==> src/rtl/encoder_ctrl_pkg.sv <==
// Shared definitions for the encoder round controller.
//   state_t      : controller states; RST/GO/WAIT are shared by all five
//                  stages and qualified by the current stage index
//   stage_t      : stage index, CP = 0 .. RC = 4
//   ROUNDS       : number of encoder rounds per start
//   LAST_ROUND   : round_dbg value expected at the final CHECK
package encoder_ctrl_pkg;

  localparam int ROUNDS = 24;
  localparam logic [4:0] LAST_ROUND = 5'(ROUNDS - 1);

  typedef enum logic [3:0] {
    S_IDLE  = 4'd0,
    S_INIT  = 4'd1,
    S_LOAD  = 4'd2,
    S_RST   = 4'd3,
    S_GO    = 4'd4,
    S_WAIT  = 4'd5,
    S_CHECK = 4'd6,
    S_FEED  = 4'd7,
    S_DONE  = 4'd8,
    S_ERR   = 4'd9
  } state_t;

  typedef enum logic [2:0] {
    STG_CP = 3'd0,
    STG_RT = 3'd1,
    STG_PR = 3'd2,
    STG_RV = 3'd3,
    STG_RC = 3'd4
  } stage_t;

endpackage

==> src/rtl/ctrl_watchdog.sv <==
// Per-stage watchdog counter.
//   clk, reset : system clock, async active-low reset
//   clr        : restart the count at zero (takes priority over en)
//   en         : count one waiting cycle
//   tc         : high during the WAIT_LIMIT-th enabled cycle after clr;
//                the count saturates there
module ctrl_watchdog #(
  parameter int WAIT_LIMIT = 4095,
  parameter int WCNT_W     = 12
) (
  input  logic clk,
  input  logic reset,
  input  logic clr,
  input  logic en,
  output logic tc
);

  logic [WCNT_W-1:0] cnt;

  // The count holds the number of cycles already waited, so it equals
  // WAIT_LIMIT-1 while the last permitted waiting cycle is in progress.
  assign tc = (cnt == WCNT_W'(WAIT_LIMIT - 1));

  always_ff @(posedge clk or negedge reset) begin
    if (!reset) begin
      cnt <= '0;
    end else if (clr) begin
      cnt <= '0;
    end else if (en && !tc) begin
      cnt <= cnt + 1'b1;
    end
  end

endmodule

==> src/rtl/encoder_ctrl.sv <==
// Round sequencer for the 1600-bit encoder datapath.
// Runs 24 rounds of CP -> RT -> PR -> RV -> RC per start, feeding each
// result back into memory, with a watchdog on every stage wait.
//   clk, reset         : system clock, async active-low reset
//   start              : begin encoding (honoured in IDLE and ERR only)
//   completed          : round counter carry from the datapath
//   cp_Ready .. rc_done: per-stage finished flags
//   sel/load/save      : memory source select and strobes
//   next_round, r_rst  : round counter increment / reset
//   *_rst, *_start     : per-stage reset and start strobes
//   busy, done, error  : status; round_dbg mirrors the current round
//
// state | meaning
// IDLE  | waiting for start
// INIT  | reset round counter and all stages, round_dbg := 0
// LOAD  | load memory from raw_data (sel = 0)
// RST   | reset the current stage
// GO    | start the current stage, clear watchdog
// WAIT  | wait for the current stage's ready/done, watchdog running
// CHECK | decide between another round, DONE or ERR
// FEED  | feed result back (sel = 1), bump round
// DONE  | done + save pulse
// ERR   | watchdog or round consistency failure, wait for start
module encoder_ctrl
  import encoder_ctrl_pkg::*;
#(
  parameter int WAIT_LIMIT = 4095,
  parameter int WCNT_W     = 12
) (
  input  logic       clk,
  input  logic       reset,
  input  logic       start,
  input  logic       completed,
  input  logic       cp_Ready,
  input  logic       rt_Ready,
  input  logic       pr_done,
  input  logic       rv_done,
  input  logic       rc_done,
  output logic       sel,
  output logic       load,
  output logic       save,
  output logic       next_round,
  output logic       r_rst,
  output logic       cp_rst,
  output logic       rt_rst,
  output logic       pr_rst,
  output logic       rv_rst,
  output logic       rc_rst,
  output logic       cp_start,
  output logic       rt_start,
  output logic       pr_start,
  output logic       rv_start,
  output logic       rc_start,
  output logic       busy,
  output logic       done,
  output logic       error,
  output logic [4:0] round_dbg
);

  state_t     state_q, state_d;
  stage_t     stg_q, stg_d;
  logic [4:0] round_d;
  logic [4:0] stage_dones;
  logic       stage_done;
  logic       wd_tc;

  logic       sel_d, load_d, save_d, next_round_d, r_rst_d;
  logic       busy_d, done_d, error_d;
  logic [4:0] stg_hot;
  logic [4:0] srst_d, sstart_d, srst_q, sstart_q;

  assign stage_dones = {rc_done, rv_done, pr_done, rt_Ready, cp_Ready};
  assign stage_done  = stage_dones[stg_q];

  ctrl_watchdog #(
    .WAIT_LIMIT (WAIT_LIMIT),
    .WCNT_W     (WCNT_W)
  ) u_watchdog (
    .clk   (clk),
    .reset (reset),
    .clr   (state_q == S_GO),
    .en    (state_q == S_WAIT),
    .tc    (wd_tc)
  );

  always_ff @(posedge clk or negedge reset) begin
    if (!reset) begin
      state_q <= S_IDLE;
      stg_q   <= STG_CP;
    end else begin
      state_q <= state_d;
      stg_q   <= stg_d;
    end
  end

  always_comb begin
    state_d = state_q;
    stg_d   = stg_q;
    case (state_q)
      S_IDLE:  if (start) state_d = S_INIT;
      S_INIT:  state_d = S_LOAD;
      S_LOAD: begin
        state_d = S_RST;
        stg_d   = STG_CP;
      end
      S_RST:   state_d = S_GO;
      S_GO:    state_d = S_WAIT;
      S_WAIT: begin
        // A stage that finishes on its last permitted cycle is accepted.
        if (stage_done) begin
          if (stg_q == STG_RC) begin
            state_d = S_CHECK;
          end else begin
            state_d = S_RST;
            stg_d   = stage_t'(stg_q + 3'd1);
          end
        end else if (wd_tc) begin
          state_d = S_ERR;
        end
      end
      S_CHECK: begin
        if (completed) begin
          state_d = (round_dbg == LAST_ROUND) ? S_DONE : S_ERR;
        end else begin
          state_d = S_FEED;
        end
      end
      S_FEED: begin
        state_d = S_RST;
        stg_d   = STG_CP;
      end
      S_DONE:  state_d = S_IDLE;
      S_ERR:   if (start) state_d = S_INIT;
      default: state_d = S_IDLE;
    endcase
  end

  // Outputs are decoded from the next state and registered, so each
  // strobe is high exactly while the controller sits in its state.
  always_comb begin
    load_d       = 1'b0;
    save_d       = 1'b0;
    next_round_d = 1'b0;
    r_rst_d      = 1'b0;
    done_d       = 1'b0;
    error_d      = 1'b0;
    srst_d       = '0;
    sstart_d     = '0;
    round_d      = round_dbg;
    stg_hot      = 5'b00001 << stg_d;
    case (state_d)
      S_INIT: begin
        r_rst_d = 1'b1;
        srst_d  = 5'b11111;
        round_d = '0;
      end
      S_LOAD:  load_d   = 1'b1;
      S_RST:   srst_d   = stg_hot;
      S_GO:    sstart_d = stg_hot;
      S_FEED: begin
        next_round_d = 1'b1;
        load_d       = 1'b1;
        round_d      = round_dbg + 5'd1;
      end
      S_DONE: begin
        done_d = 1'b1;
        save_d = 1'b1;
      end
      S_ERR:   error_d = 1'b1;
      default: ;
    endcase
    sel_d  = !(state_d inside {S_IDLE, S_INIT, S_LOAD});
    busy_d = !(state_d inside {S_IDLE, S_ERR});
  end

  always_ff @(posedge clk or negedge reset) begin
    if (!reset) begin
      sel        <= 1'b0;
      load       <= 1'b0;
      save       <= 1'b0;
      next_round <= 1'b0;
      r_rst      <= 1'b0;
      busy       <= 1'b0;
      done       <= 1'b0;
      error      <= 1'b0;
      srst_q     <= '0;
      sstart_q   <= '0;
      round_dbg  <= '0;
    end else begin
      sel        <= sel_d;
      load       <= load_d;
      save       <= save_d;
      next_round <= next_round_d;
      r_rst      <= r_rst_d;
      busy       <= busy_d;
      done       <= done_d;
      error      <= error_d;
      srst_q     <= srst_d;
      sstart_q   <= sstart_d;
      round_dbg  <= round_d;
    end
  end

  assign cp_rst   = srst_q[STG_CP];
  assign rt_rst   = srst_q[STG_RT];
  assign pr_rst   = srst_q[STG_PR];
  assign rv_rst   = srst_q[STG_RV];
  assign rc_rst   = srst_q[STG_RC];
  assign cp_start = sstart_q[STG_CP];
  assign rt_start = sstart_q[STG_RT];
  assign pr_start = sstart_q[STG_PR];
  assign rv_start = sstart_q[STG_RV];
  assign rc_start = sstart_q[STG_RC];

endmodule

==> config.mk <==
export PLATFORM = ihp-sg13g2
export DESIGN_NAME = encoder_ctrl
export DESIGN_NICKNAME = d
export VERILOG_FILES = /design/src/rtl/encoder_ctrl_pkg.sv /design/src/rtl/ctrl_watchdog.sv /design/src/rtl/encoder_ctrl.sv
export SDC_FILE = /design/constraint.sdc
export NUM_CORES = 1
export LEC_CHECK = 0
export ABC_AREA = 1
export BUFFER_PORTS_ARGS = -buffer_cell sg13g2_buf_4
export CORE_MARGIN = 20
export CORE_UTILIZATION = 57
export DETAILED_ROUTE_END_ITERATION = 8
export PLACE_DENSITY = 0.81
export SETUP_SLACK_MARGIN = 0.5
export SLEW_MARGIN = 40
export SYNTH_ARGS = -nofsm -noshare
export SYNTH_HDL_FRONTEND = slang
export SYNTH_HIERARCHICAL = 1
export SYNTH_SLANG_ARGS = --single-unit
==> constraint.sdc <==
create_clock -name clk -period 1.4 [get_ports clk]
set_input_delay 0.28 -clock clk [delete_from_list [all_inputs] [get_ports clk]]
set_output_delay 0.28 -clock clk [all_outputs]
set_load 0.005 [all_outputs]
Word-level counts from Yosys, hierarchy flattened
Cells that the tools add are included.
{"block": "classes", "order_cmp": 1, "n_addsub": 3, "muxes": 22, "n_eq_ne": 18, "n_reduce_logical": 13, "shifts": 1}
{"operator": "$pmux 4 s7", "n": 1}
{"operator": "$eq 4x3->1 const B", "n": 6}
{"operator": "$mux 12", "n": 2}
{"operator": "$pmux 5 s2", "n": 2}
{"operator": "$eq 4x2->1 const B", "n": 4}
{"operator": "$mux 4", "n": 4}
{"operator": "$add 12x1->12 const B", "n": 1}
{"operator": "$eq 12x12->1 const B", "n": 1}
{"operator": "$eq 4x4->1 const B", "n": 3}
{"operator": "$mux 3", "n": 3}
{"operator": "$eq 4x1->1 const B", "n": 2}
{"operator": "$logic_not 4->1", "n": 2}
{"operator": "$mux 1", "n": 7}
{"operator": "$pmux 3 s2", "n": 1}
{"operator": "$reduce_bool 2->1", "n": 3}
{"operator": "$reduce_or 2->1", "n": 3}
{"operator": "$add 5x1->5 const B", "n": 1}
{"operator": "$eq 5x5->1 const B", "n": 1}
{"operator": "$mux 5", "n": 1}
{"operator": "$shl 1x3->5 const A", "n": 1}
{"operator": "$lt 3x4->1 const B", "n": 1}
{"operator": "$add 3x1->3 const B", "n": 1}
{"operator": "$bmux 1 s3", "n": 1}
{"operator": "$eq 3x3->1 const B", "n": 1}
{"operator": "other kinds (3)", "n": 5}
{"block": "word_totals", "input_bits": 9, "ff_bits": 41, "output_inout_bits": 23}

Depth between registers and ports, before layout
Gate-level depths: netlist of the first run.
{"block": "logic_depth", "word_depth": 7, "mapped_depth": 13, "mapped_depth_nobuf": 13}

By module
The synthesis of the first run kept the hierarchy.
{"mod": "encoder_ctrl", "cells_per_inst": 159, "instances": 1, "area_per_inst_um2": 2520.2}
{"mod": "ctrl_watchdog", "cells_per_inst": 84, "instances": 1, "area_per_inst_um2": 1222.9}

Least setup slack after synthesis of the first run
OpenSTA, ideal clock, no wires.
{"block": "synth_timing", "path_kind": "register -> register", "from": "register u_watchdog.cnt[4]", "to": "register round_dbg[0]", "t_arrival_ps": 1063, "setup_time_ps": 120, "period_less_slack_ps": 1183, "path_stages_with_launch": 12, "n_path_buf": 1, "t_required_ps": 1280, "slack_ps": 217, "path_cell_list": "dfrbpq_1 nand2_2 nor2_2 nor2b_1 nor2_1 inv_1 a21oi_1 nor3_2 nand4_1 buf_4 nand3_1 nand2_1"}
{"block": "synth_between", "elab_chain_len": 6, "elab_cells_between_ends": 8, "cone_classes": "3 x eq/ne; 4 x mux; 1 x reduce/logical"}
{"item": "start: declaration", "line_no": "ctrl_watchdog.sv:18", "text": "logic [WCNT_W-1:0] cnt;"}
{"item": "start signal: assignment", "line_no": "ctrl_watchdog.sv:30", "text": "cnt <= cnt + 1'b1;"}
{"item": "$eq 12x12->1 (*)", "line_no": "ctrl_watchdog.sv:22", "text": "assign tc = (cnt == WCNT_W'(WAIT_LIMIT - 1));"}
{"item": "named net wd_tc", "line_no": "encoder_ctrl.sv:65", "text": "logic wd_tc;"}
{"item": "$mux 4 (*)", "line_no": "encoder_ctrl.sv:117", "text": "end else if (wd_tc) begin"}
{"item": "$mux 4 (*)", "line_no": "encoder_ctrl.sv:110", "text": "if (stage_done) begin"}
{"item": "$pmux 4 s7 (*)", "line_no": "encoder_ctrl.sv:99", "text": "case (state_q)"}
{"item": "$eq 4x3->1 or $eq 4x1->1 (tied branches)", "line_no": "encoder_ctrl.sv:151", "text": "case (state_d)"}
{"item": "$pmux 5 s2 or $reduce_bool 2->1 (tied branches)"}
{"item": "end signal: assignment", "line_no": "encoder_ctrl.sv:200", "text": "round_dbg <= round_d;"}
{"item": "end: declaration", "line_no": "encoder_ctrl.sv:57", "text": "output logic [4:0] round_dbg"}
Mark *: on every way through the listed nets, which the timed path passes. The rest lies on a longest branch.
A chain may end at the register's enable or synchronous reset.

Final worst setup path of the first run
{"block": "layout_timing", "from": "register u_watchdog.cnt[8]", "to": "register srst_q[1]"}
{"block": "layout_between", "elab_chain_len": 6, "elab_cells_between_ends": 7, "cone_classes": "3 x eq/ne; 4 x mux"}
{"item": "$eq 12x12->1 (*)", "line_no": "ctrl_watchdog.sv:22"}
{"item": "named net wd_tc", "line_no": "encoder_ctrl.sv:65"}
{"item": "$mux 4 (*)", "line_no": "encoder_ctrl.sv:117"}
{"item": "$mux 4 (*)", "line_no": "encoder_ctrl.sv:110"}
{"item": "$pmux 4 s7 (*)", "line_no": "encoder_ctrl.sv:99"}
{"item": "$eq 4x2->1 or $eq 4x1->1 (tied branches)", "line_no": "encoder_ctrl.sv:151"}
{"item": "$pmux 5 s2 (*)", "line_no": "encoder_ctrl.sv:151"}
{"item": "named net srst_d[1]", "line_no": "encoder_ctrl.sv:70", "text": "logic [4:0] srst_d, sstart_d, srst_q, sstart_q;"}
{"item": "end signal: assignment", "line_no": "encoder_ctrl.sv:198", "text": "srst_q <= srst_d;"}
{"item": "end: declaration", "line_no": "encoder_ctrl.sv:70"}
Marked as above.

==> reports/results.txt, run 1 <==
H-tree depth - 3
Flop pwr share - 50.6%
pwr/cell area - 785.7 nW/µm²
mapped cell area - 3743 µm²
pins over their fanout limit - 0
min-delay worst type - in -> async
tap cells - 0
Max Transition Viols Final - 0
dpl cell area - 4318 µm²
clk sinks - 41
number of global-route vias before repair - 2002
Worst-Margin Slew - 0.2423 ns
combinational group share of total power - 36.5%
global-route wire length before repair - 12030 µm
Critical Path RT - 1.49 ns
# rows - 20
via-per-instance ratio - 5.835
CP max stage delay - 0.20 ns
io pins - 32
CTS tree - done
CP dominant cell by count - nand2_2
Crit Path Category - reg -> reg
Commonest cells post-synth - dfrbpq_1, nand2_1, inv_1, nor2_1, nand3_1
latest clock arrival within the worst-skew pair - 0.23 ns
Initial Utilization - 61.40%
Tot GR Track Use - 7.450%
largest net degree at the start of global routing - 9
drt pass-1 iters - 4
final cycle utilization of the critical path - 93.85%
Inst Count DP - 288
biggest area consumer among synthesized cells - dfrbpq_1
Static Leak - 103.5 nW
Worst Setup Start Kind - flop
worst setup margin - 0.08608 ns
Primary FF master, synth - dfrbpq_1
synthesized instance count - 243
total wire length - 8360 µm
Synth top area share - 53.66%
Layout Skew - 0.007516 ns
final hold vios - 0
Die ar. - 14650 µm²
Iter 0 DRT Violations - 139
Max-Cap Viols - 0
Die W - 121.0 µm
grt ovf - 0
worst reg-to-reg setup slack - 0.09 ns
status - finished, final reports clean
main area contributors after synthesis - dfrbpq_1, nand2_1, nand3_1
fmax - 761.1 MHz
Ant. Diodes - 0
Syn Nets - 252
Place WS - -0.04138 ns
r2r worst-path depth - 11
Final Wtd Congestion - 0.5017
I/O Buffers - 31
Area Growth Syn to Fin - 38.44%
Worst EP arrival - 1.40 ns
synthesized flop and latch total - 41
Slowest cell on crit path - dfrbpq_2
relative slew slack - 90.34%
post-route cell area - 5182 µm²
Syn. warnings - 4
crit path capture type - flop
cts bufs inserted - 9
internal power - 0.002891 W
RSZ-0062 raised after global routing - yes
core area - 6096 µm²
CTS Root Buffer Type - buf_4
cell with the most instances after synthesis - dfrbpq_1
DR WL/cell - 23.42 µm
DRC violations left - 0
initial antenna violation count - 0
CTS clk-pin slew, worst paths - 0.05 ns
Net Sw Frac - 28.98%
clock power share - 12.9%
Max Fanout on Critical Path - 3
distinct cell type count after synthesis - 24
Critical Path, Cell by Cell - nand2_2 -> nor2_2 -> nand2_2 -> nor2b_2 -> nor2_2 -> nand2_2 -> nand2_2 -> a21oi_2 -> buf_2 -> nand3_1 -> a21oi_1
minimum clock period - 1.314 ns
FF-to-FF Start - u_watchdog/cnt[8]
Final #Nets - 361
hold buffer count at cts - 0
share of cells above drive strength 1 - 45.38%
sequential-to-total area share from yosys stat - 53.66%
VDD IR-drop max - 17.63 mV
via count - 2083
Avg Synthesized Cell Area - 15.40 µm²
final std cells w/o fill - 357
Die H - 121.0 µm
NetSw - 0.001180 W
DPL Wire Length - 4825 µm
count of final setup violators - 0
R2R Path End - srst_q[1]
clk buf depth - 2
Final ANT Viol Nets - 0
-- metal layers --
metal   vias up  wire length, µm  GRT usage, %  part of all wire, %
Metal4        2              444             0                  5.3
Metal3       84             3515         11.68                   42
Metal5        -                1             0                0.012
Metal2      963             4398         19.01                   53
Metal1     1034                -             -                    -
-- power groups by stage --
stage | Clock [W] | Sequential (W) | Combinational, W
after detailed placement | 0 | 0.00206 | 0.000938
after CTS | 0.000525 | 0.00204 | 0.00115
after floorplan | 0 | 0.00204 | 0.000584
final | 0.000525 | 0.00206 | 0.00149
after global routing | 0.000581 | 0.00207 | 0.00161
after global placement | 0 | 0.00206 | 0.000925
-- logic make-up (layout without fill, tap and decap cells) --
family	Yosys count	after routing	synth area share (%)
buf+inv	39	153	6.786
flops	41	41	53.66
compound gates	23	23	5.913
simple gates	140	140	33.64
-- critical path, delay by kind of cell (launching register included) --
kind / cells / cell delay (ns)
AO/OA/AOI/OAI: 2 / 0.22
flip-flops: 1 / 0.20
AND/OR/NAND/NOR: 8 / 0.64
buffers and inverters: 1 / 0.11
-- state kept, by name, summed over array words and instances (netlist names) --
signal and cells:
next_round 1, r_rst 1, error 1, load 1, round_dbg 5, busy 1
state_q 4, sstart_q 5, sel 1, done 1, srst_q 5, u_watchdog/cnt 12
stg_q 3
-- cell type report --
cell class	instances	area (µm²)
inverters	37	270.3
repair buffers	100	1052
flip-flops and latches	41	2045
clock inverters	7	38.10
multi-input cells	163	1646
clock buffers	9	130.6
fillers	207	914.5
-- cell usage in the layout (no fill, tap or decap), drive strengths merged --
| master | synthesis | layout |
|---|---|---|
| nand2b | 6 | 6 |
| nand2 | 50 | 50 |
| buf | 2 | 109 |
| nor2 | 33 | 33 |
| o21ai | 8 | 8 |
| nor3 | 11 | 11 |
| nor2b | 8 | 8 |
| dfrbpq | 41 | 41 |
| a21oi | 14 | 14 |
| a22oi | 1 | 1 |
| nand3b | 3 | 3 |
| nand3 | 22 | 22 |
| nand4 | 4 | 4 |
| and2 | 3 | 3 |
| inv | 37 | 44 |
-- how the worst max path moves through the flow --
stage	slack [ns]	to	cells after the start	start
final	0.09	srst_q[1]	11	u_watchdog/cnt[8]
after floorplan	0.29	round_dbg[0]	8	rc_done
after global routing	-0.02	srst_q[1]	11	u_watchdog/cnt[8]
after detailed placement	-0.04	round_dbg[0]	12	pr_done
after CTS	0.22	round_dbg[0]	13	u_watchdog/cnt[0]
after global placement	0.01	round_dbg[0]	8	rc_done
-- stage by stage --
stage	utilization (%)	hold slack, ns	total power, W	setup TNS, ns
after floorplan	-	0.2786	0.002626	0
after global placement	70.83	0.2922	0.002986	0
after detailed placement	70.83	0.3003	0.003000	-0.1236
after CTS	79.38	0.2546	0.003720	0
after global routing	85.00	0.2362	0.004257	-0.01921
final	85.00	0.2616	0.004071	0
-- timing repair --
item                                    4_1_cts  5_1_grt
setup buffers                                31       22
gates resized for setup                      35       45
endpoints found under the hold margin         0        0
endpoints found under the setup margin       41       43
pin swaps                                    23       34
(Power assumes the default switching activity.)
==> inputs of run 2 (changes only) <==
==> constraint.sdc (replaced) <==
create_clock -name clk -period 1.3 [get_ports clk]
set_input_delay 0.26 -clock clk [delete_from_list [all_inputs] [get_ports clk]]
set_output_delay 0.26 -clock clk [all_outputs]
set_load 0.005 [all_outputs]
==> reports/results.txt, run 2 (synthesized netlist as in run 1, its figures left out) <==
status - complete, but fails checks
failing checks - setup timing
Iter 0 DRT Violations - 198 (+42%)
relative slew slack - 92.00% (+1.7 points)
Ant. Diodes - 0 (unchanged)
min-delay worst type - in -> async
DRC violations left - 0 (unchanged)
DR WL/cell - 28.69 µm (+23%)
Max Fanout on Critical Path - 4 (+1)
final cycle utilization of the critical path - 108.5% (+15 points)
Tot GR Track Use - 7.886% (+0.44 points)
FF-to-FF Start - state_q[2]
Die ar. - 14650 µm² (unchanged)
initial antenna violation count - 0 (unchanged)
hold buffer count at cts - 0 (unchanged)
I/O Buffers - 31 (unchanged)
RSZ-0062 raised after global routing - yes
Max Transition Viols Final - 0 (unchanged)
Initial Utilization - 61.40% (unchanged)
tap cells - 0 (unchanged)
most frequent cells in the layout - buf_1, buf_4, nand2_2
number of global-route vias before repair - 2036 (+1.7%)
CP max stage delay - 0.21 ns (about the same)
clk sinks - 41 (unchanged)
VDD IR-drop max - 5.115 mV (-71%)
Largest Register - u_watchdog/cnt
core area - 6096 µm² (unchanged)
CP dominant cell by count - nor2_1
Layout Skew - 0.01046 ns (+0.002949 ns)
fillers - 149 (-28%)
drt pass-1 iters - 4 (unchanged)
CTS clk-pin slew, worst paths - 0.05 ns (about the same)
cts bufs inserted - 9 (unchanged)
final hold vios - 0 (unchanged)
share of cells above drive strength 1 - 51.22% (+5.8 points)
Slowest cell on crit path - dfrbpq_2
worst reg-to-reg setup slack - -0.11 ns (-0.20 ns)
Critical Path RT - 1.40 ns (-0.09 ns)
minimum clock period - 1.410 ns (+0.09598 ns)
total wire length - 10590 µm (+27%)
largest net degree at the start of global routing - 9 (unchanged)
Worst EP arrival - 1.51 ns (+0.11 ns)
Top delay family on crit path - simple AND/OR/NAND/NOR gates
io pins - 32 (unchanged)
H-tree depth - 3 (unchanged)
r2r worst-path depth - 13 (+2)
Worst Setup Start Kind - flop
crit path capture type - flop
latest clock arrival within the worst-skew pair - 0.23 ns (about the same)
max reg flops - 12 (unchanged)
grt ovf - 0 (unchanged)
Final #Nets - 373 (+3.3%)
leading cell type in the layout, fill and taps excluded - buf_1
Place WS - -0.01893 ns (+0.02245 ns)
Max-Cap Viols - 0 (unchanged)
clk buf depth - 2 (unchanged)
Critical Path, Cell by Cell - inv_4 -> nor2_2 -> buf_1 -> inv_2 -> nor3_2 -> nand2_1 -> o21ai_1 -> a21oi_2 -> buf_4 -> buf_8 -> nand3_1 -> nor2_1 -> nor2_1
dpl cell area - 4393 µm² (+1.7%)
Final TNS setup - -1.547 ns (-1.547 ns)
pins over their fanout limit - 0 (unchanged)
Worst-Margin Slew - 0.2006 ns (-0.04166 ns)
# rows - 20 (unchanged)
Die H - 121.0 µm (unchanged)
global-route wire length before repair - 12690 µm (+5.4%)
via count - 2393 (+15%)
post-route cell area - 5456 µm² (+5.3%)
via-per-instance ratio - 6.485 (+11%)
Final Wtd Congestion - 0.4917 (-2.0%)
Crit Path Category - reg -> reg
R2R Path End - busy
count of final setup violators - 20 (+20)
Die W - 121.0 µm (unchanged)
CTS Root Buffer Type - buf_4
Area Growth Syn to Fin - 45.76%
CP bufs+invs - 5 (+4)
Static Leak - 100.7 nW (-2.7%)
Final ANT Viol Nets - 0 (unchanged)
pwr/cell area - 872.8 nW/µm² (+11%)
worst setup margin - -0.1099 ns (-0.1960 ns)
CTS tree - done
fmax - 709.3 MHz (-6.8%)
DPL Wire Length - 4881 µm (+1.2%)
[run 2: metal layers]
metal / global-route usage [%] / share of wire, % / wire length, µm
Metal4: 0.7275 / 15 / 1599
Metal3: 11.63 / 38 / 3976
Metal5: 0 / 0.30 / 32
Metal2: 20.37 / 47 / 4977
[run 2: where the power goes]
group	internal (W)	switching, W
clock network	0.000271	0.000314
registers	0.00210	0.000114
logic	0.000916	0.00105
[run 2: layout make-up]
class	count	area (µm²)	area share [%]
clock inverters	7	38.10	0.6984
flip-flops and latches	41	2052	37.61
inverters	37	284.9	5.221
clock buffers	9	130.6	2.394
multi-input cells	163	1707	31.29
repair buffers	112	1243	22.78
[run 2: worst max path at each step]
stage	endpoint	depth (start not counted)	start	slack (ns)
5_1_grt	busy	13	state_q[2]	-0.16
3_5_place_dp	srst_q[3]	13	pr_done	-0.02
3_3_place_gp	sstart_q[4]	13	pr_done	0.03
6_report	busy	13	state_q[2]	-0.11
4_1_cts	sstart_q[4]	11	stg_q[1]	0.12
2_1_floorplan	round_dbg[0]	10	state_q[2]	0.20
[run 2: timing repair]
item | in CTS | in global routing
endpoints found under the setup margin | 46 | 49
setup buffers | 42 | 18
gates resized for setup | 60 | 41
pin swaps | 27 | 26
[run 2: stage by stage]
stage | hold slack, ns | instances | util (%) | power, W
global route | 0.2183 | 369 | 89.49 | 0.004946
CTS | 0.2278 | 351 | 83.33 | 0.004214
global placement | 0.2909 | 293 | 72.05 | 0.003261
finish | 0.2405 | 369 | 89.49 | 0.004762
floorplan | 0.2783 | 243 | - | 0.002837
detailed placement | 0.2926 | 293 | 72.05 | 0.003286
[run 2: worst reg2reg max path, delay by kind of cell, from the launching register on]
kind / cells / stage delay [ns]
flops: 1 / 0.21
simple gates: 6 / 0.58
buf+inv: 5 / 0.34
compound gates: 2 / 0.16
==> inputs of run 3 (changes only) <==
--- a/config.mk
+++ b/config.mk
@@ -6,11 +6,11 @@
 export NUM_CORES = 1
 export LEC_CHECK = 0
 export ABC_AREA = 1
-export BUFFER_PORTS_ARGS = -buffer_cell sg13g2_buf_4
 export CORE_MARGIN = 20
-export CORE_UTILIZATION = 57
+export CORE_UTILIZATION = 40
 export DETAILED_ROUTE_END_ITERATION = 8
-export PLACE_DENSITY = 0.81
+export DONT_BUFFER_PORTS = 1
+export PLACE_DENSITY = 0.55
 export SETUP_SLACK_MARGIN = 0.5
 export SLEW_MARGIN = 40
 export SYNTH_ARGS = -nofsm -noshare
==> constraint.sdc (replaced) <==
create_clock -name clk -period 1.5 [get_ports clk]
set_input_delay 0.3 -clock clk [delete_from_list [all_inputs] [get_ports clk]]
set_output_delay 0.3 -clock clk [all_outputs]
set_load 0.005 [all_outputs]
==> reports/results.txt, run 3 (synthesized netlist as in run 1, its figures left out) <==
largest net degree at the start of global routing - 42 (+33)
Worst-Margin Slew - 0.1849 ns (-0.01575 ns)
DR WL/cell - 22.58 µm (-21%)
global-route wire length before repair - 10420 µm (-18%)
hold_ws - 0.1618 ns (-0.07874 ns)
pins over their fanout limit - 0 (unchanged)
tap cells - 0 (unchanged)
via count - 1772 (-26%)
final cycle utilization of the critical path - 82.49% (-26 points)
min-delay worst type - in -> async
Reg area - 2039 µm² (-0.62%)
share of cells above drive strength 1 - 38.73% (-12 points)
grt ovf - 0 (unchanged)
Max Fanout on Critical Path - 7 (+3)
Worst EP arrival - 1.36 ns (-0.15 ns)
initial antenna violation count - 0 (unchanged)
Critical Path, Cell by Cell - nand2_2 -> nor2_2 -> nand2_2 -> nor2b_2 -> nor2_2 -> inv_2 -> a21oi_2 -> nor3_2 -> nand4_1 -> buf_4 -> buf_4 -> nand2_2
# rows - 24 (+20%)
count of final setup violators - 0 (-100%)
VDD IR-drop max - 12.19 mV (+140%)
I/O Buffers - 0 (-100%)
fmax - 808.2 MHz (+14%)
core area - 8753 µm² (+44%)
Max Transition Viols Final - 0 (unchanged)
DPL Wire Length - 4441 µm (-9.0%)
leading cell type in the layout, fill and taps excluded - buf_1
Static Leak - 276.9 nW (+170%)
Ant. Diodes - 0 (unchanged)
CTS Root Buffer Type - buf_4
Layout Skew - 0.005635 ns (-0.004830 ns)
Place WS - 0.1820 ns (+0.2009 ns)
final core utilization - 52.65% (-37 points)
Final Wtd Congestion - 0.4946 (+0.59%)
status - finished, final reports clean
Initial Utilization - 42.77% (-19 points)
Crit Path Category - reg -> reg
Final #Nets - 319 (-14%)
latest clock arrival within the worst-skew pair - 0.24 ns (about the same)
Slowest cell on crit path - dfrbpq_2
H-tree depth - 3 (unchanged)
pwr/cell area - 756.6 nW/µm² (-13%)
number of global-route vias before repair - 1658 (-19%)
r2r worst-path depth - 12 (-1)
Final TNS setup - 0 ns (+1.547 ns)
CTS clk-pin slew, worst paths - 0.05 ns (about the same)
RSZ-0062 raised after global routing - yes
FF-to-FF Start - u_watchdog/cnt[8]
io pins - 32 (unchanged)
Max-Cap Viols - 0 (unchanged)
CP startpoint - u_watchdog/cnt[8]
Critical Path Sink - srst_q[4]
final hold vios - 0 (unchanged)
most frequent cells in the layout - buf_1, inv_1, nand2_1, nand2_2, dfrbpq_1
Final ANT Viol Nets - 0 (unchanged)
CP max stage delay - 0.20 ns (about the same)
CTS tree - done
hold buffer count at cts - 0 (unchanged)
relative slew slack - 92.63% (+0.63 points)
cts bufs inserted - 9 (unchanged)
drt pass-1 iters - 4 (unchanged)
clk sinks - 41 (unchanged)
multi-input logic area - 1649 µm² (-3.4%)
Power, Total - 0.003487 W (-27%)
R2R Path End - srst_q[4]
Largest Register - u_watchdog/cnt
via-per-instance ratio - 5.625 (-13%)
fillers - 518 (+250%)
Tot GR Track Use - 5.257% (-2.6 points)
Area Growth Syn to Fin - 23.12%
Worst Setup Start Kind - flop
crit path capture type - flop
minimum clock period - 1.237 ns (-0.1726 ns)
Die H - 136.7 µm (+13%)
DRC violations left - 0 (unchanged)
worst setup margin - 0.2627 ns (+0.3726 ns)
max reg flops - 12 (unchanged)
worst reg-to-reg setup slack - 0.26 ns (+0.37 ns)
CP dominant cell by count - nand2_2
Die W - 136.7 µm (+13%)
total wire length - 7113 µm (-33%)
Critical Path RT - 1.62 ns (+0.22 ns)
Iter 0 DRT Violations - 88 (-56%)
Die ar. - 18700 µm² (+28%)
clk buf depth - 2 (unchanged)
[run 3: cell types whose count changed in the layout (fill, tap and decap cells not counted), moves of 3 or more]
cell	before	now
buf_4	40	12
buf_1	60	47
dfrbpq_1	17	24
dfrbpq_2	24	17
nand2_1	19	26
nand2_2	31	24
nor2_1	9	16
nor2_2	24	17
buf_2	11	5
buf_8	9	3
inv_1	24	27
[run 3: stage by stage]
stage | cell area [µm²] | instances
2_1_floorplan | 3761 | 243
5_1_grt | 4609 | 315
3_5_place_dp | 3783 | 247
6_report | 4609 | 315
3_3_place_gp | 3783 | 247
4_1_cts | 4249 | 288
[run 3: final cells by class]
| cell class | instances | share of cell area (%) |
|---|---|---|
| sequential | 41 | 44.25 |
| multi-input combinational | 163 | 35.79 |
| timing repair buffer | 58 | 10.87 |
| inverter | 37 | 5.433 |
| clock buffer | 9 | 2.835 |
| clock inverter | 7 | 0.8268 |
[run 3: how the worst min path moves through the flow]
| stage | endpoint | slack (ns) | cells after the start |
|---|---|---|---|
| 2_1_floorplan | u_watchdog/cnt[8] | 0.28 | 2 |
| 3_3_place_gp | u_watchdog/cnt[3] | 0.30 | 2 |
| 3_5_place_dp | u_watchdog/cnt[8] | 0.30 | 2 |
| 4_1_cts | round_dbg[2] | 0.16 | 0 |
| 5_1_grt | round_dbg[2] | 0.14 | 0 |
| 6_report | u_watchdog/cnt[3] | 0.16 | 0 |
[run 3: power by group]
| part | internal [W] | total [W] | switching, W |
|---|---|---|---|
| clock | 0.000234 | 0.000503 | 0.000268 |
| sequential | 0.00182 | 0.00193 | 0.000113 |
| combinational | 0.000456 | 0.00105 | 0.000598 |
| total | 0.00251 | 0.00349 | 0.000978 |
[run 3: worst max-delay path, delay by kind of cell, from the launching register on]
kind,cells,cell delay (ns)
AO/OA/AOI/OAI,1,0.05
flip-flops,1,0.20
buffers and inverters,3,0.23
AND/OR/NAND/NOR,8,0.64
[run 3: repair_timing]
item | CTS | global route
setup buffers | 25 | 27
resized for setup | 39 | 30
pin swaps | 21 | 24
setup endpoints to repair | 37 | 39
[run 3: per-layer routing]
metal / GRT usage, % / routed length, µm / share of wire [%]
Metal3: 8.174 / 2893 / 41
Metal4: 0 / 115 / 1.6
Metal5: 0 / 1 / 0.014
Metal2: 13.47 / 4102 / 58
